### src/rtl/hazard_ctrl.sv
// Hazard control unit sitting at the consuming end of the ID/EX register.
// Detects load-use hazards, taken-branch redirects and data-memory waits, and
// drives the PC/IF/ID stall, the IF/ID and ID/EX bubble controls and the PC
// redirect. A multi-cycle load-use stall counter, a memory-wait state and two
// saturating event counters are kept here.
module hazard_ctrl #(
    parameter int unsigned ADDR_W   = 32,
    parameter int unsigned REG_W    = 5,
    parameter int unsigned LOAD_LAT = 1,
    parameter int unsigned CNT_W    = 16
) (
    input  logic              clk,
    input  logic              rst,
    input  logic [REG_W-1:0]  ifidRS,
    input  logic [REG_W-1:0]  ifidRT,
    input  logic              ifidUsesRS,
    input  logic              ifidUsesRT,
    input  logic              idexIsLoadInsn,
    input  logic              idexRfWrEnable,
    input  logic [REG_W-1:0]  idexDstReg,
    input  logic              exBrTaken,
    input  logic [ADDR_W-1:0] exBrTarget,
    input  logic              memReady,
    input  logic              memAccess,
    output logic              pcStall,
    output logic              ifidStall,
    output logic              idexFlush,
    output logic              ifidFlush,
    output logic              pcRedirect,
    output logic [ADDR_W-1:0] pcRedirectAddr,
    output logic [CNT_W-1:0]  stallCycles,
    output logic [CNT_W-1:0]  flushEvents
);

    typedef enum logic [1:0] {StRun, StLdStall, StMemWait} state_e;

    // Remaining bubbles after the first one; LOAD_LAT is at most 7.
    localparam logic [2:0] LatInit = 3'(LOAD_LAT - 1);

    state_e           state_q, state_d;
    logic [2:0]       lat_cnt_q, lat_cnt_d;
    logic [CNT_W-1:0] stall_cnt_q, stall_cnt_d;
    logic [CNT_W-1:0] flush_cnt_q, flush_cnt_d;

    logic load_use;
    logic mem_wait;
    logic ld_pending;
    logic pc_stall_c;
    logic idex_flush_c;
    logic redirect_c;

    assign load_use = idexIsLoadInsn && idexRfWrEnable && (idexDstReg != '0) &&
                      ((ifidUsesRS && (ifidRS == idexDstReg)) ||
                       (ifidUsesRT && (ifidRT == idexDstReg)));
    assign mem_wait = memAccess && !memReady;

    // A load-use stall interrupted by a memory wait keeps its count and resumes.
    assign ld_pending = (state_q == StLdStall) ||
                        ((state_q == StMemWait) && (lat_cnt_q != '0));

    // Next state, counters and raw (ungated) control outputs, in priority order.
    always_comb begin
        state_d      = state_q;
        lat_cnt_d    = lat_cnt_q;
        stall_cnt_d  = stall_cnt_q;
        flush_cnt_d  = flush_cnt_q;
        pc_stall_c   = 1'b0;
        idex_flush_c = 1'b0;
        redirect_c   = 1'b0;

        if (mem_wait) begin
            // Whole pipeline frozen; a taken branch in EX will be re-presented.
            pc_stall_c = 1'b1;
            state_d    = StMemWait;
        end else if (exBrTaken) begin
            redirect_c   = 1'b1;
            idex_flush_c = 1'b1;
            state_d      = StRun;
            lat_cnt_d    = '0;
            if (flush_cnt_q != '1) begin
                flush_cnt_d = flush_cnt_q + 1'b1;
            end
        end else if (ld_pending) begin
            pc_stall_c   = 1'b1;
            idex_flush_c = 1'b1;
            lat_cnt_d    = lat_cnt_q - 3'd1;
            state_d      = (lat_cnt_d == '0) ? StRun : StLdStall;
        end else begin
            state_d = StRun;
            if (load_use) begin
                pc_stall_c   = 1'b1;
                idex_flush_c = 1'b1;
                if (LOAD_LAT > 1) begin
                    state_d   = StLdStall;
                    lat_cnt_d = LatInit;
                end
            end
        end

        if (pc_stall_c && (stall_cnt_q != '1)) begin
            stall_cnt_d = stall_cnt_q + 1'b1;
        end
    end

    // State and counter registers.
    always_ff @(posedge clk or negedge rst) begin
        if (!rst) begin
            state_q     <= StRun;
            lat_cnt_q   <= '0;
            stall_cnt_q <= '0;
            flush_cnt_q <= '0;
        end else begin
            state_q     <= state_d;
            lat_cnt_q   <= lat_cnt_d;
            stall_cnt_q <= stall_cnt_d;
            flush_cnt_q <= flush_cnt_d;
        end
    end

    // Outputs are forced low while reset is asserted so nothing glitches high.
    always_comb begin
        pcStall        = rst && pc_stall_c;
        ifidStall      = rst && pc_stall_c;
        idexFlush      = rst && idex_flush_c;
        ifidFlush      = rst && redirect_c;
        pcRedirect     = rst && redirect_c;
        pcRedirectAddr = (rst && redirect_c) ? exBrTarget : '0;
    end

    assign stallCycles = stall_cnt_q;
    assign flushEvents = flush_cnt_q;

endmodule

### config.mk
export PLATFORM = asap7
export DESIGN_NAME = hazard_ctrl
export DESIGN_NICKNAME = d
export VERILOG_FILES = /design/src/rtl/hazard_ctrl.sv
export SDC_FILE = /design/constraint.sdc
export NUM_CORES = 1
export LEC_CHECK = 0
export ABC_AREA = 1
export BUFFER_PORTS_ARGS = -buffer_cell BUFx2_ASAP7_75t_R
export CAP_MARGIN = 20
export CORE_AREA = 1 1 10.2 10.4
export CORNER = TC
export CTS_CLUSTER_SIZE = 14
export DETAILED_ROUTE_END_ITERATION = 12
export DIE_AREA = 0 0 11.2 11.4
export GPL_ROUTABILITY_DRIVEN = 1
export PLACE_DENSITY = 0.85
export SETUP_SLACK_MARGIN = 40.0
export SLEW_MARGIN = 20
export SYNTH_ARGS = -nofsm -noshare
export SYNTH_HDL_FRONTEND = slang
export SYNTH_SLANG_ARGS = --single-unit
### constraint.sdc
# times in ps, capacitances in fF
create_clock -name clk -period 375 [get_ports clk]
set_clock_uncertainty 15 [all_clocks]
set_input_delay 37.5 -clock clk [delete_from_list [all_inputs] [get_ports clk]]
set_output_delay 37.5 -clock clk [all_outputs]
set_load 5 [all_outputs]
### asap7_excerpts/config.mk
# Excerpt of asap7/config.mk
# The design's config.mk overrides what is set with ?=.
export DONT_USE_CELLS          = *x1p*_ASAP7* *xp*_ASAP7*
export DONT_USE_CELLS          += SDF* ICG*
export IO_PLACER_H             ?= M4
export IO_PLACER_V             ?= M5
export PLACE_DENSITY ?= 0.60
export MIN_ROUTING_LAYER       ?= M2
export MIN_CLK_ROUTING_LAYER   ?= M4
export MAX_ROUTING_LAYER       ?= M7
### asap7_excerpts/tech.lef
# Excerpt of asap7/lef/asap7_tech_1x_201209.lef
LAYER M1
  TYPE ROUTING ;
  DIRECTION VERTICAL ;
  PITCH 0.036 ;
  WIDTH 0.018 ;
END M1
LAYER M2
  TYPE ROUTING ;
  DIRECTION HORIZONTAL ;
  WIDTH 0.018 ;
  PITCH 0.045 0.036 ;
END M2
LAYER M3
  TYPE ROUTING ;
  DIRECTION VERTICAL ;
  PITCH 0.036 ;
  WIDTH 0.018 ;
END M3
LAYER M4
  TYPE ROUTING ;
  DIRECTION HORIZONTAL ;
  PITCH 0.048 ;
  WIDTH 0.024 ;
END M4
LAYER M5
  TYPE ROUTING ;
  DIRECTION VERTICAL ;
  PITCH 0.048 ;
  WIDTH 0.024 ;
END M5
LAYER M6
  TYPE ROUTING ;
  DIRECTION HORIZONTAL ;
  PITCH 0.064 ;
  WIDTH 0.032 ;
END M6
LAYER M7
  TYPE ROUTING ;
  DIRECTION VERTICAL ;
  PITCH 0.064 ;
  WIDTH 0.032 ;
  TYPE ROUTING ;
  DIRECTION VERTICAL ;
END M7
# Excerpt of asap7/lef/asap7sc7p5t_28_R_1x_220121a.lef
SITE asap7sc7p5t
  CLASS CORE ;
  SIZE 0.054 BY 0.270 ;
END asap7sc7p5t
### asap7_excerpts/setRC.tcl
# Excerpt of asap7/setRC.tcl
# kohm/um and fF/um, for estimates until the routed wires are extracted.
set_layer_rc -layer M2 -resistance 4.62311E-02 -capacitance 1.84542E-01
set_layer_rc -layer M3 -resistance 3.63251E-02 -capacitance 1.53955E-01
set_layer_rc -layer M4 -resistance 2.03083E-02 -capacitance 1.89434E-01
set_layer_rc -layer M5 -resistance 1.93005E-02 -capacitance 1.71593E-01
set_layer_rc -layer M6 -resistance 1.18619E-02 -capacitance 1.76146E-01
set_layer_rc -layer M7 -resistance 1.25311E-02 -capacitance 1.47030E-01
set_wire_rc -signal -resistance 3.23151E-02 -capacitance 1.73323E-01
set_wire_rc -clock -resistance 5.13971E-02 -capacitance 1.44549E-01
### asap7_excerpts/cells.lib
/* Parts of the Liberty data used for synthesis and timing (excerpt, values as in the source). It
   holds, for a selection of cell families, the type with the most total area after synthesis of run
   1. It also covers part of the worst setup path after synthesis of run 1. Delay tables are given
   for some arcs of that path, cut to the rows and columns near its slews and loads. Further tables
   are examples, with their first few index points only. All files have the units and conditions of
   the first. Everything else is left out. */
/* asap7/lib/NLDM/asap7sc7p5t_INVBUF_RVT_TT_nldm_220122.lib.gz */
library (asap7sc7p5t_INVBUF_RVT_TT_nldm_211120) {
  delay_model : table_lookup;
  capacitive_load_unit (1,ff);
  leakage_power_unit : "1pW";
  time_unit : "1ps";
  voltage_unit : "1V";
  nom_temperature : 25;
  nom_voltage : 0.7;
  operating_conditions (PVT_0P7V_25C) {
    process : 1;
    temperature : 25;
    voltage : 0.7;
  }
  lu_table_template (delay_template_7x7_x1) {
    variable_1 : input_net_transition;
    variable_2 : total_output_net_capacitance;
  }
  cell (BUFx6f_ASAP7_75t_R) {
    area : 0.1458;
    pin (Y) {
      direction : output;
      function : "A";
      timing () {
        related_pin : "A";
        timing_sense : positive_unate;
        timing_type : combinational;
        cell_fall (delay_template_7x7_x1) {
          index_1 ("10, 20, 40, 80");
          index_2 ("5.76, 11.52, 23.04");
          values ( \
            "19.9362, 23.7036, 30.4251", \
            "23.4789, 27.2467, 33.9522", \
            "29.6023, 33.501, 40.2615", \
            "38.1133, 42.1747, 49.1103" \
          );
        }
      }
    }
    pin (A) {
      direction : input;
      capacitance : 1.20287;
    }
  }
}
/* asap7/lib/NLDM/asap7sc7p5t_OA_RVT_TT_nldm_211120.lib.gz */
library (asap7sc7p5t_OA_RVT_TT_nldm_211120) {
  lu_table_template (delay_template_7x7_x1) {
    variable_1 : input_net_transition;
    variable_2 : total_output_net_capacitance;
  }
  power_lut_template (power_template_7x7_x1) {
    variable_1 : input_transition_time;
    variable_2 : total_output_net_capacitance;
  }
  cell (OAI21x1_ASAP7_75t_R) {
    area : 0.11664;
    leakage_power () {
      value : 140.085;
    }
    pin (Y) {
      direction : output;
      function : "(!A1 * !A2) + (!B)";
      timing () {
        related_pin : "A1";
        timing_sense : negative_unate;
        timing_type : combinational;
        cell_rise (delay_template_7x7_x1) {
          index_1 ("10, 20");
          index_2 ("0.72, 1.44");
          values ( \
            "11.8486, 14.727", \
            "14.9952, 18.023" \
          );
        }
      }
      internal_power () {
        related_pin : "B";
        when : "(!A1 * A2)";
        rise_power (power_template_7x7_x1) {
          index_1 ("5, 10, 20");
          index_2 ("0.72, 1.44");
          values ( \
            "0.340016, 0.343668", \
            "0.330112, 0.336726", \
            "0.325808, 0.327741" \
          );
        }
      }
    }
    pin (A1) {
      direction : input;
      capacitance : 1.1124;
    }
    pin (A2) {
      direction : input;
      capacitance : 0.952497;
    }
    pin (B) {
      direction : input;
      capacitance : 1.25069;
    }
  }
}
/* asap7/lib/NLDM/asap7sc7p5t_SEQ_RVT_TT_nldm_220123.lib */
library (asap7sc7p5t_SEQ_RVT_TT_nldm_220123) {
  lu_table_template (delay_template_7x7) {
    variable_1 : input_net_transition;
    variable_2 : total_output_net_capacitance;
  }
  power_lut_template (passive_power_template_7x1) {
    variable_1 : input_transition_time;
  }
  cell (DFFASRHQNx1_ASAP7_75t_R) {
    area : 0.37908;
    leakage_power () {
      value : 288.555;
    }
    pin (QN) {
      direction : output;
      function : "IQN";
      timing () {
        related_pin : "CLK";
        timing_sense : non_unate;
        timing_type : rising_edge;
        cell_rise (delay_template_7x7) {
          index_1 ("5, 10, 20");
          index_2 ("1.44, 2.88, 5.76");
          values ( \
            "56.4726, 65.0016, 79.1087", \
            "58.1956, 66.7304, 80.8384", \
            "61.5683, 70.0939, 84.197" \
          );
        }
      }
    }
    pin (CLK) {
      direction : input;
      capacitance : 0.462899;
      internal_power () {
        when : "(!D * !RESETN * !SETN * !QN)";
        rise_power (passive_power_template_7x1) {
          index_1 ("5, 10");
          values ( \
            "0.267014, 0.264108" \
          );
        }
      }
    }
    pin (D) {
      direction : input;
      capacitance : 0.561679;
    }
    pin (RESETN) {
      direction : input;
      capacitance : 0.73979;
    }
    pin (SETN) {
      direction : input;
      capacitance : 1.07945;
    }
    ff (IQN,IQNN) {
      clear : "!SETN";
      clocked_on : "CLK";
      next_state : "!D";
      preset : "!RESETN";
    }
  }
}
/* asap7/lib/NLDM/asap7sc7p5t_SIMPLE_RVT_TT_nldm_211120.lib.gz */
library (asap7sc7p5t_SIMPLE_RVT_TT_nldm_211120) {
  lu_table_template (delay_template_7x7_x1) {
    variable_1 : input_net_transition;
    variable_2 : total_output_net_capacitance;
  }
  cell (AND3x1_ASAP7_75t_R) {
    area : 0.08748;
    leakage_power () {
      value : 100.76;
    }
    pin (Y) {
      direction : output;
      function : "(A * B * C)";
    }
    pin (A) {
      direction : input;
      capacitance : 0.589755;
    }
    pin (B) {
      direction : input;
      capacitance : 0.553015;
    }
    pin (C) {
      direction : input;
      capacitance : 0.55229;
    }
  }
  cell (NAND2x2_ASAP7_75t_R) {
    area : 0.1458;
    pin (Y) {
      direction : output;
      function : "(!A) + (!B)";
      timing () {
        related_pin : "A";
        timing_sense : negative_unate;
        timing_type : combinational;
        cell_fall (delay_template_7x7_x1) {
          index_1 ("40, 80");
          index_2 ("2.88, 5.76");
          values ( \
            "16.1821, 21.4643", \
            "20.2998, 27.0578" \
          );
        }
      }
    }
    pin (A) {
      direction : input;
      capacitance : 1.92205;
    }
    pin (B) {
      direction : input;
      capacitance : 2.03952;
    }
  }
  cell (NOR3x2_ASAP7_75t_R) {
    area : 0.2916;
    pin (Y) {
      direction : output;
      function : "(!A * !B * !C)";
      timing () {
        related_pin : "A";
        timing_sense : negative_unate;
        timing_type : combinational;
        cell_fall (delay_template_7x7_x1) {
          index_1 ("20, 40, 80");
          index_2 ("2.88, 5.76");
          values ( \
            "16.4312, 21.3697", \
            "21.3755, 27.9257", \
            "28.3242, 36.9405" \
          );
        }
      }
    }
    pin (A) {
      direction : input;
      capacitance : 2.66285;
    }
    pin (B) {
      direction : input;
      capacitance : 2.60414;
    }
    pin (C) {
      direction : input;
      capacitance : 2.40228;
    }
  }
}
-- Yosys cells after proc, flatten, opt, wreduce, memory -nomap -nowiden
Index checks and enable logic that the tools add are counted.
W data, S select, Z words.
- logic and storage cells: 49
- bits in registers: 37
- output and inout bits: 69
- $add $sub $neg: 3
- multiplexer cells: 15
- equal/unequal tests: 6
- reductions and logical operators: 20
- bitwise logic cells: 1
- operator list (cell ; number):
    $add A16 B1 Y16 const B ; 2
    $mux W32 ; 1
    $ne A16 B16 Y1 const B ; 2
    $logic_and A1 B1 Y1 ; 11
    $mux W1 ; 11
    $eq A5 B5 Y1 ; 2
    $mux W3 ; 2
    $reduce_bool A5 Y1 ; 1
    $logic_not A3 Y1 ; 1
    $reduce_and A3 Y1 ; 1
    $reduce_bool A3 Y1 ; 1
    $sub A3 B1 Y3 const B ; 1
    $eq A2 B1 Y1 const B ; 1
    $eq A2 B2 Y1 const B ; 1
    $logic_or A1 B1 Y1 ; 2
    $mux W2 ; 1
    $reduce_and A2 Y1 ; 1
    $reduce_bool A2 Y1 ; 1
    $logic_not A1 Y1 ; 1
    $not A1 Y1 ; 1

-- Depth between registers and ports, before layout
Gate-level depths: netlist of run 1.
- depth after elaboration: 9
- mapped depth: 12

-- Least setup slack after synthesis of run 1
No wires, ideal clock.
- kind: reg2reg
- start: register stall_cnt_q[0], in the netlist stallCycles[0]
- end: register stall_cnt_q[10], in the netlist stallCycles[10]
- data required time: 336.1 ps
- slack: 42.2 ps
- clock period less this slack: 332.8 ps
- buffers on the path: 1
- data arrival time: 293.9 ps
- stages on the path, launching flop included: 10
- path through: DFFASRHQNx1 > NOR3x2 > NAND3x2 > NOR3x2 > NAND3x2 > NOR2x1 > NAND2x1 > NAND2x2 > BUFx6f > OAI21x1
- longest elaborated chain between the ends: 2
- RTL lines (item ; line ; text):
    start, declared ; 42 ; logic [CNT_W-1:0] stall_cnt_q, stall_cnt_d;
    start signal, assigned ; 115 ; stall_cnt_q <= stall_cnt_d;
    parallel branches: the longest is 2 deep, another holds $add A16 B1 Y16 ; n/a ;
Several ways; the timed one is not identified.
A chain may end at the register's enable or synchronous reset.

-- Worst setup path after layout of run 1
- start: input port memReady
- end: output port ifidFlush
- longest elaborated chain between the ends: 4
- RTL lines (item ; line ; text):
    start, declared ; 23 ; input logic memReady,
    $logic_not A1 Y1 ; 55 ; assign mem_wait = memAccess && !memReady;
    $logic_and A1 B1 Y1 ; 55 ;
    net mem_wait ; 46 ; logic mem_wait;
    $mux W1 ; 71 ; if (mem_wait) begin
    $logic_and A1 B1 Y1 ; 125 ; ifidFlush = rst && redirect_c;
    end, declared ; 28 ; output logic ifidFlush,
The timed path passes the listed nets, and every way through them passes these cells.

-- Cells and area after synthesis of run 1, for the excerpt's cell types
- cells by type (library cell ; number ; total area (sq um)):
    DFFASRHQNx1 ; 37 ; 14.026
    OAI21x1 ; 38 ; 4.432
    AND3x1 ; 45 ; 3.937
    NOR3x2 ; 2 ; 0.583
    BUFx6f ; 3 ; 0.437
    NAND2x2 ; 2 ; 0.292
    types not in the excerpt (22) ; 200 ; 17.860
    all cells ; 327 ; 41.568

-- Worst setup path after synthesis of run 1, arc by arc
No wires, ideal clock.
- kind: reg2reg
- launch clock arrival: 0.0 ps
- arcs (library cell ; pins ; edge in and out ; slew at the input (ps) ; output load (fF) ; cell delay (ps) ; output arrival (ps)):
    DFFASRHQNx1 ; CLK to QN ; rise to rise ; 0.0 ; 5.51 ; 76.2 ; 76.2
    NOR3x2 ; A to Y ; rise to fall ; 61.2 ; 5.72 ; 32.6 ; 108.8
    NAND3x2 ; A to Y ; fall to rise ; 34.8 ; 5.51 ; 29.2 ; 137.9
    NOR3x2 ; A to Y ; rise to fall ; 39.6 ; 4.15 ; 24.2 ; 162.1
    NAND3x2 ; A to Y ; fall to rise ; 31.9 ; 4.31 ; 25.3 ; 187.4
    NOR2x1 ; B to Y ; rise to fall ; 41.3 ; 1.56 ; 20.3 ; 207.8
    NAND2x1 ; B to Y ; fall to rise ; 22.6 ; 3.13 ; 24.6 ; 232.4
    NAND2x2 ; A to Y ; rise to fall ; 41.4 ; 4.49 ; 19.3 ; 251.7
    BUFx6f ; A to Y ; fall to fall ; 25.7 ; 10.97 ; 28.7 ; 280.4
    OAI21x1 ; A1 to Y ; fall to rise ; 17.4 ; 0.56 ; 13.5 ; 293.9
- data arrival time: 293.9 ps
- data required time: 336.1 ps
- slack: 42.2 ps

==> results of run 1 <==
## how the worst min path moves through the flow
stage / startpoint / end / slack (ps) / depth (start not counted)
2_1_floorplan: rst / flushEvents[0]$_DFFE_PN0P_ / 1 / 0
4_1_cts: memAccess / state_q[1]$_DFF_PN0_ / 13 / 4
3_3_place_gp: flushEvents[9]$_DFFE_PN0P_ / flushEvents[9]$_DFFE_PN0P_ / 43 / 1
3_5_place_dp: flushEvents[9]$_DFFE_PN0P_ / flushEvents[9]$_DFFE_PN0P_ / 43 / 1
5_1_grt: memAccess / state_q[1]$_DFF_PN0_ / 12 / 4
6_report: memAccess / state_q[1]$_DFF_PN0_ / 12 / 4
## registers in the layout, summed over array words and instances (netlist names)
register / cells
flushEvents: 16
state_q: 2
stallCycles: 16
lat_cnt_q: 3
## cells by family after synthesis
logic type	synth area share [%]
AO/OA/AOI/OAI	17.5
XOR/XNOR	7.72
buffers and inverters	9.12
flip-flops	33.7
other	0.105
AND/OR/NAND/NOR	31.8
## report_power, final
part	internal, mW	total [mW]	switching, mW
Clock	0.0384	0.0772	0.0388
Sequential	0.112	0.134	0.0223
Combinational	0.0932	0.225	0.131
Total	0.244	0.436	0.193
## worst max-delay path, stage by stage
cell and delay (ps):
BUFx2 15, BUFx2 17, BUFx2 19, NOR2x1 27, NOR2x1 38, BUFx3 52, AND2x2 37, BUFx2 28
## layout by cell type (no fill, tap or decap), drive strengths merged
cell | Yosys | layout
AND2 | 9 | 9
AND3 | 45 | 45
AND4 | 1 | 1
AO21 | 10 | 10
AOI21 | 12 | 12
AOI22 | 2 | 2
BUF | 13 | 159
DFFASRHQN | 37 | 37
INV | 59 | 59
NAND2 | 31 | 32
NAND3 | 7 | 7
NOR2 | 32 | 32
NOR3 | 4 | 4
OA211 | 1 | 1
OAI21 | 38 | 38
OAI22 | 1 | 1
OR2 | 1 | 1
OR3 | 2 | 2
OR4 | 1 | 1
TIEHI | 1 | 37
XNOR2 | 7 | 7
XOR2 | 13 | 13
## through the flow
| stage | hold WS (ps) | std cells |
|---|---|---|
| floorplan | 1.34 | 363 |
| global placement | 42.5 | 547 |
| detailed placement | 43.5 | 547 |
| CTS | 12.9 | 566 |
| global route | 11.8 | 578 |
| finish | 11.9 | 578 |
## area by class of cell
cell class	instances	area share [%]
tie cells	37	2.86
well taps	68	3.50
multi-input cells	218	42.2
inverters	59	4.63
clock buffers	8	1.49
repair buffers	151	20.5
flip-flops and latches	37	24.8
## metal layers
metal	share of wire, %	track usage (%)	up-vias	wire length [um]
M5	6.5	3.50	0	58
M2	32	16.5	1759	283
M1	-	-	1361	-
M3	51	17.1	216	448
M7	0	0	-	0
M4	11	2.86	80	96
M6	0	0	0	0
## what timing repair did
| item | 4_1_cts | 5_1_grt |
|---|---|---|
| setup buffers | 7 | 11 |
| hold endpoints to repair | 2 | 0 |
| setup endpoints to repair | 20 | 45 |
| pin swaps | 3 | 5 |
| gates cloned | 0 | 1 |
| hold buffers | 4 | 0 |
| resized for setup | 4 | 9 |
==> run_results.csv, run 1 <==
group,metric,value,unit
sta,timing.final.crit_share,88.9,%
synthesis,synth.most_common_cell,"INVx1",
finish,postLayoutCellArea,56.6,sq um
sta,grt_setup_unrepaired,"true",
place,detailed_place.area,53.4,sq um
hold_path,hp-class,"primary input to flop",
finish,fillerInstances,469,
floorplan,floorplan_row_count,34,
pwr,worst_ir_drop_vdd,3.50,mV
synthesis,post-synth-top-area-fraction,33.7,%
synthesis,synthFlopType,"DFFASRHQNx1",
global_route,first_global_vias,3337,
sta,hold_violations,0,
status,run_status,"completed",
detailed_routing,route.final.wire_length,886,um
clock_network,cts_h_tree_depth,2,
clock_network,cts_tree,"done",
detailed_routing,route.vias.total,3416,
critical_path,cp_max_fo,33,
synthesis,count_of_different_cell_masters_after_synthesis,28,
critical_path,cp.required,323,ps
finish,multi_input_area,23.9,sq um
floorplan,pin_count,125,
detailed_routing,antenna_violating_nets_post_route,0,
detailed_routing,detailedRoute.firstPassIterationCount,4,
sta,tns,0,ps
sta,slew_violations,0,
sta,setup_violations,0,
sta,setup_ws,41.7,ps
clock_network,worst_skew_pair.late_latency,54,ps
sta,max_slew_margin,63.6,%
place,gpl.final_weighted_congestion,0.553,
clock_network,clk_pin_slew,36,ps
synthesis,synth-seq-area-share,33.7,%
critical_path,crit-reg2reg-capture,"flushEvents[5]$_DFFE_PN0P_",
floorplan,floorplan.die_area,128,sq um
critical_path,critical_path_class,"primary input to primary output",
sta,post-route-min-period,333,ps
synthesis,netlist_top_cells_area,"DFFASRHQNx1 34%, OAI21x1 11%, AND3x1 9.5%",
critical_path,end_kind,"primary output",
detailed_routing,wl_per_cell,1.53,um
synthesis,synth_area_per_cell,0.127,sq um
critical_path,startpoint_kind_of_the_worst_setup_timing_path,"primary input",
sta,maxClockFrequency,3000,MHz
pwr,powerDensity,7700,nW/um^2
floorplan,chipHeight,11.4,um
critical_path,worst-endpoint-arrival,281,ps
detailed_routing,residual_drc_count,0,
synthesis,post_synth_instance_area,41.6,sq um
pwr,power.total,0.436,mW
floorplan,start_util,49.6,%
finish,finish.net_count,565,
synthesis,synth_top_area_cell,"DFFASRHQNx1",
global_route,largest_net_degree_at_the_start_of_global_routing,38,
job,cap_violations,0,
finish,share_of_layout_cells_above_drive_strength_1,40.0,%
clock_network,cts_root_buffer,"BUFx2",
synthesis,yosysWarningCount,1,
critical_path,endpoint,"ifidFlush",
finish,final_core_util,67.6,%
sta,tightest_slew,116,ps
clock_network,cts_made_buffers,5,
detailed_routing,avgViaCountPerCell,5.91,
place,io_buffer_count,124,
synthesis,postSynthCellCount,327,
synthesis,post_synth_top_cells,"56 x INVx1, 45 x AND3x1, 38 x OAI21x1",
global_route,grt_first_pass_wirelength,1410,um
synthesis,synthArstFlopShare,100,%
critical_path,worstRegToRegCells,9,
pwr,leakage,47.0,nW
finish,final-seq-area,14.0,sq um
global_route,grt.total_usage,8.18,%
detailed_routing,dr.first_iter.drc_count,77,
clock_network,cts_num_sinks,37,
place,post-dp-hpwl,708,um
finish,synthToLayoutAreaGrowth,36.2,%
floorplan,die_w,11.2,um
global_route,globalRouteOverflowTotal,0,
synthesis,ys_seq_elements,37,
critical_path,worst_r2r_startpoint,"flushEvents[1]$_DFFE_PN0P_",
critical_path,timing.critical_path.from,"memReady",
clock_network,max-clock-path-buffers,2,
floorplan,core_footprint,83.8,sq um
critical_path,reg_to_reg_setup_timing_slack,51,ps
place,pre_cts_ws,27.5,ps
finish,antenna_cells_inserted,0,
Power figures use the tool's default switching activity.
==> run 2: changes to the inputs <==
Settings changed: CORE_AREA 1 1 10.2 10.4 to 1 1 10.7 10.9, DIE_AREA 0 0 11.2 11.4 to 0 0 11.7 11.9, PLACE_DENSITY 0.85 to 0.81.
Clock period 375 ps to 292 ps, I/O delays scaled along.
==> run 2 against run 1 <==
The flow now finishes with violations (negative setup slack). Utilization decreased by 1.1 points. Cell area increased by 10%. Wire length increased by 15%. Clock-buffer cell count decreased by 1.
==> run_results.csv, run 2 (synthesis gave the netlist of run 1 again) <==
group,metric,value,unit
status,run_status,"complete, but fails checks",
status,violations,"negative setup slack",
detailed_routing,dr.first_iter.drc_count,48,
floorplan,pin_count,125,
sta,hold_violations,0,
clock_network,worst_skew_pair.late_latency,53,ps
place,io_buffer_count,124,
finish,finish.net_count,607,
pwr,total_switching_power,0.266,mW
sta,timing.final.crit_share,112,%
place,placed_cell_count,588,
detailed_routing,antenna_violating_nets_post_route,0,
floorplan,core_footprint,94.0,sq um
pwr,share_clk_of_total_power,13.3,%
detailed_routing,residual_drc_count,0,
place,post-dp-hpwl,815,um
sta,tightest_slew,60.3,ps
finish,final_common_cell,"BUFx2",
place,gpl.final_weighted_congestion,0.562,
clock_network,max-clock-path-buffers,2,
floorplan,chipHeight,11.9,um
job,cap_violations,0,
floorplan,start_util,44.2,%
sta,setup_ws,-35.0,ps
critical_path,cp_max_fo,3,
finish,share_of_layout_cells_above_drive_strength_1,48.3,%
detailed_routing,route.final.wire_length,1020,um
clock_network,cts_made_buffers,5,
detailed_routing,wl_per_cell,1.63,um
critical_path,worst-endpoint-arrival,283,ps
global_route,largest_net_degree_at_the_start_of_global_routing,32,
finish,synthToLayoutAreaGrowth,50.2,%
floorplan,die_w,11.7,um
sta,max_slew_margin,81.2,%
clock_network,cts_root_buffer,"BUFx2",
pwr,powerDensity,9640,nW/um^2
pwr,leakage,56.6,nW
clock_network,cts_num_sinks,37,
pwr,comb_power_share,58.5,%
critical_path,critical_path_class,"flop to primary output",
finish,final_cell_count_no_fill,623,
sta,setup_violations,33,
sta,slew_violations,0,
detailed_routing,detailedRoute.firstPassIterationCount,3,
clock_network,clk_pin_slew,34,ps
pwr,sequentialPowerShare,28.2,%
finish,antenna_cells_inserted,0,
critical_path,end_kind,"primary output",
critical_path,cp.required,248,ps
global_route,globalRouteOverflowTotal,0,
finish,highest_count_cells_in_the_layout_ignoring_fill_and_taps,"129 x BUFx2, 52 x BUFx3, 51 x INVx1",
detailed_routing,avgViaCountPerCell,5.80,
pwr,power_report.internal_total,0.336,mW
global_route,grt.total_usage,9.13,%
critical_path,startpoint_kind_of_the_worst_setup_timing_path,"flop",
hold_path,hp-class,"primary input to flop",
sta,post-route-min-period,327,ps
sta,timing.hold.ws,8.47,ps
floorplan,floorplan_row_count,36,
sta,grt_setup_unrepaired,"true",
clock_network,cts_h_tree_depth,2,
detailed_routing,route.vias.total,3613,
sta,maxClockFrequency,3060,MHz
floorplan,floorplan.die_area,139,sq um
pwr,switching_fraction,44.2,%
global_route,grt_first_pass_wirelength,1650,um
clock_network,cts_tree,"done",
global_route,first_global_vias,3549,
pwr,worst_ir_drop_vdd,3.73,mV
-- run 2: cell types whose count changed in the layout (fill, tap and decap cells not counted), moves of 2 or more --
cell	delta
BUFx6f	+11
NAND2x1	-5
NOR2x2	+8
INVx1	-5
INVx2	+5
NOR2x1	-8
BUFx3	+30
BUFx2	-2
NAND2x2	+5
-- run 2: worst max-delay path: stages (launching register included) --
cell	delay [ps]
DFFASRHQNx1	72
AND3x1	26
OR3x1	32
OAI21x1	15
AOI21x1	19
AOI21x1	18
AND2x2	25
BUFx3	23
-- run 2: stage by stage --
| stage | power (mW) | setup slack, ps | util, % | cell area [sq um] | TNS (ps) |
|---|---|---|---|---|---|
| 5_1_grt | 0.623 | -46.3 | 66.5 | 62.4 | -838 |
| 4_1_cts | 0.597 | -37.9 | 65.7 | 61.7 | -267 |
| 3_3_place_gp | 0.486 | -10.9 | 61.2 | 57.5 | -92.5 |
| 2_1_floorplan | 0.382 | -39.4 | - | 43.6 | -903 |
| 6_report | 0.602 | -35.0 | 66.5 | 62.4 | -537 |
| 3_5_place_dp | 0.491 | -17.1 | 61.2 | 57.5 | -233 |
-- run 2: final timing paths --
path,start,end,slack (ps),depth (start not counted)
worst min register to register,flushEvents[4]$_DFFE_PN0P_,flushEvents[4]$_DFFE_PN0P_,42,1
max in group asynchronous,rst,stallCycles[2]$_DFFE_PN0P_,205,4
min in group asynchronous,rst,stallCycles[9]$_DFFE_PN0P_,9,3
worst max-delay path,lat_cnt_q[2]$_DFFE_PN0P_,pcStall,-35,7
worst min-delay path,exBrTaken,stallCycles[14]$_DFFE_PN0P_,8,5
worst max register to register,flushEvents[0]$_DFFE_PN0P_,flushEvents[4]$_DFFE_PN0P_,-20,10
-- run 2: power groups by stage --
stage	registers (mW)	logic [mW]	clock network, mW
6_report	0.170	0.352	0.0801
3_3_place_gp	0.173	0.313	0
5_1_grt	0.172	0.366	0.0852
4_1_cts	0.170	0.347	0.0804
2_1_floorplan	0.179	0.203	0
3_5_place_dp	0.174	0.317	0
-- run 2: cell type report --
type,instances,area [sq um]
tie,37,1.62
sequential,37,14.0
multi-input combinational,218,25.1
fill,478,31.5
tap,72,2.10
clock buffer,7,0.612
inverter,59,2.70
timing repair buffer,193,16.3
-- run 2: metal layers --
| metal | routed length (um) | track usage [%] |
|---|---|---|
| M2 | 323 | 18.2 |
| M3 | 526 | 20.4 |
| M5 | 40 | 2.44 |
| M4 | 127 | 3.27 |
| M6 | 0 | 0 |
| M7 | 0 | 0 |
-- run 2: timing repair --
| item | 4_1_cts | 5_1_grt |
|---|---|---|
| hold buffers | 5 | 0 |
| pin swaps | 39 | 18 |
| cloned | 2 | 0 |
| setup endpoints to repair | 71 | 56 |
| setup buffers | 15 | 6 |
| hold endpoints to repair | 15 | 0 |
| gates resized for setup | 42 | 5 |
==> run 3: changes to the inputs <==
Settings changed: GPL_TIMING_DRIVEN set to 0.
==> run 3 against run 2 <==
The run still ends with negative setup slack unresolved. Global-route usage shrank 0.21 points. Wire length grew 1.1%. Sequential power is essentially flat. Clock-buffer cell count grew 1. Clock power grew 26%. Hold slack lost 3.4 ps. Highest routed layer unchanged. Total power grew 3.3%. Non-clock buffer count shrank 3. Sequential cell count is the same. Register-to-register slack lost 6 ps.
==> run_results.csv, run 3 (synthesis gave the netlist of run 1 again) <==
group,metric,value,unit
status,run_status,"complete, but fails checks",
status,violations,"negative setup slack",
clock_network,max-clock-path-buffers,2,
critical_path,critical_path_class,"flop to primary output",
finish,fillerInstances,450,
floorplan,floorplan_row_count,36,
sta,tightest_slew,181,ps
detailed_routing,antenna_violating_nets_post_route,0,
place,post-dp-hpwl,745,um
critical_path,cp.required,248,ps
clock_network,cts_h_tree_depth,2,
critical_path,reg_to_reg_setup_timing_slack,-26,ps
pwr,power_report.internal_total,0.351,mW
critical_path,end_kind,"primary output",
global_route,grt_first_pass_wirelength,1620,um
hold_path,hp-class,"primary input to flop",
sta,setup_violations,33,
place,io_buffer_count,124,
sta,setup_ws,-49.5,ps
finish,share_of_layout_cells_above_drive_strength_1,48.0,%
clock_network,worst_skew_pair.late_latency,56,ps
global_route,globalRouteOverflowTotal,0,
finish,highest_count_cells_in_the_layout_ignoring_fill_and_taps,"128 x BUFx2, 48 x INVx1, 47 x BUFx3",
clock_network,cts_made_buffers,5,
detailed_routing,residual_drc_count,0,
critical_path,cp_max_fo,3,
pwr,comb_power_share,55.9,%
clock_network,cts_tree,"done",
sta,maxClockFrequency,2930,MHz
finish,final_common_cell,"BUFx2",
finish,antenna_cells_inserted,0,
finish,finish.net_count,603,
place,gpl.final_weighted_congestion,0.561,
finish,final_core_util,66.1,%
floorplan,die_w,11.7,um
floorplan,core_footprint,94.0,sq um
finish,multi_input_area,24.7,sq um
sta,max_slew_margin,43.3,%
clock_network,cts_num_sinks,37,
sta,grt_setup_unrepaired,"true",
sta,timing.final.crit_share,117,%
critical_path,startpoint_kind_of_the_worst_setup_timing_path,"flop",
floorplan,floorplan.die_area,139,sq um
clock_network,cts_root_buffer,"BUFx2",
sta,slew_violations,0,
pwr,switching_fraction,43.5,%
global_route,grt.total_usage,8.92,%
floorplan,chipHeight,11.9,um
floorplan,pin_count,125,
detailed_routing,avgViaCountPerCell,5.94,
sta,post-route-min-period,341,ps
detailed_routing,detailedRoute.firstPassIterationCount,2,
clock_network,clk_pin_slew,37,ps
sta,timing.hold.ws,5.07,ps
pwr,leakage,56.7,nW
detailed_routing,route.vias.total,3681,
pwr,powerDensity,10000,nW/um^2
pwr,sequentialPowerShare,27.8,%
critical_path,worst-endpoint-arrival,297,ps
global_route,first_global_vias,3458,
finish,synthToLayoutAreaGrowth,49.5,%
job,cap_violations,0,
detailed_routing,wl_per_cell,1.66,um
finish,postLayoutCellArea,62.1,sq um
pwr,worst_ir_drop_vdd,3.90,mV
pwr,share_clk_of_total_power,16.3,%
floorplan,start_util,44.2,%
pwr,power.total,0.622,mW
pwr,total_switching_power,0.271,mW
detailed_routing,route.final.wire_length,1030,um
global_route,largest_net_degree_at_the_start_of_global_routing,38,
place,detailed_place.area,54.7,sq um
finish,final-seq-area,14.0,sq um
detailed_routing,dr.first_iter.drc_count,41,
sta,hold_violations,0,
## run 3: cell count changes in the layout (fill, tap and decap cells not counted), sizes merged
cell   change
BUF        -2
NAND2      -1
## run 3: power by group through the flow
stage,clock (mW),combinational (mW),sequential [mW]
finish,0.101,0.348,0.173
global route,0.107,0.360,0.175
CTS,0.102,0.324,0.173
detailed placement,0,0.265,0.183
global placement,0,0.262,0.181
floorplan,0,0.203,0.179
## run 3: layer usage
metal | vias to the layer above | routed length (um) | GRT usage (%)
M7 | - | 0 | 0
M6 | 0 | 0 | 0
M3 | 264 | 501 | 18.7
M4 | 42 | 150 | 3.76
M2 | 1939 | 332 | 18.2
M1 | 1436 | - | -
M5 | 0 | 44 | 2.86
## run 3: stage by stage
step                      setup TNS, ps  setup WS [ps]  std cells
after floorplan                    -903          -39.4        363
after global placement            -1400          -57.1        559
after detailed placement          -1489          -61.0        559
after CTS                          -504          -51.0        611
after global routing               -951          -62.5        620
final                              -648          -49.5        620
## run 3: path summary, 6_finish.rpt
check	startpoint	to	depth (start not counted)
max in group asynchronous	rst	flushEvents[6]$_DFFE_PN0P_	2
worst min register to register	flushEvents[4]$_DFFE_PN0P_	flushEvents[4]$_DFFE_PN0P_	1
min in group asynchronous	rst	stallCycles[10]$_DFFE_PN0P_	2
worst max register to register	lat_cnt_q[2]$_DFFE_PN0P_	stallCycles[3]$_DFFE_PN0P_	11
worst max-delay path	lat_cnt_q[2]$_DFFE_PN0P_	pcStall	8
worst min-delay path	exBrTaken	stallCycles[14]$_DFFE_PN0P_	5
## run 3: layout make-up
type	count	area share, %
multi-input cells	217	39.8
repair buffers	177	23.5
flip-flops and latches	37	22.6
inverters	59	4.50
well taps	72	3.38
tie cells	37	2.60
plain buffers	13	2.32
clock buffers	8	1.36
## run 3: what timing repair did
item / CTS / global route
hold buffers: 3 / 0
pin swaps: 40 / 33
hold endpoints to repair: 40 / 0
gates resized for setup: 43 / 21
setup buffers: 38 / 8
setup endpoints to repair: 72 / 74
gates cloned: 3 / 1
## run 3: critical path, cell delays in order, from the launching register on
cell and delay (ps):
DFFASRHQNx1 70, AND3x1 33, OR3x1 20, OAI21x1 18
AOI21x1 23, AOI21x1 15, AND2x2 24, BUFx3 19
BUFx6f 19
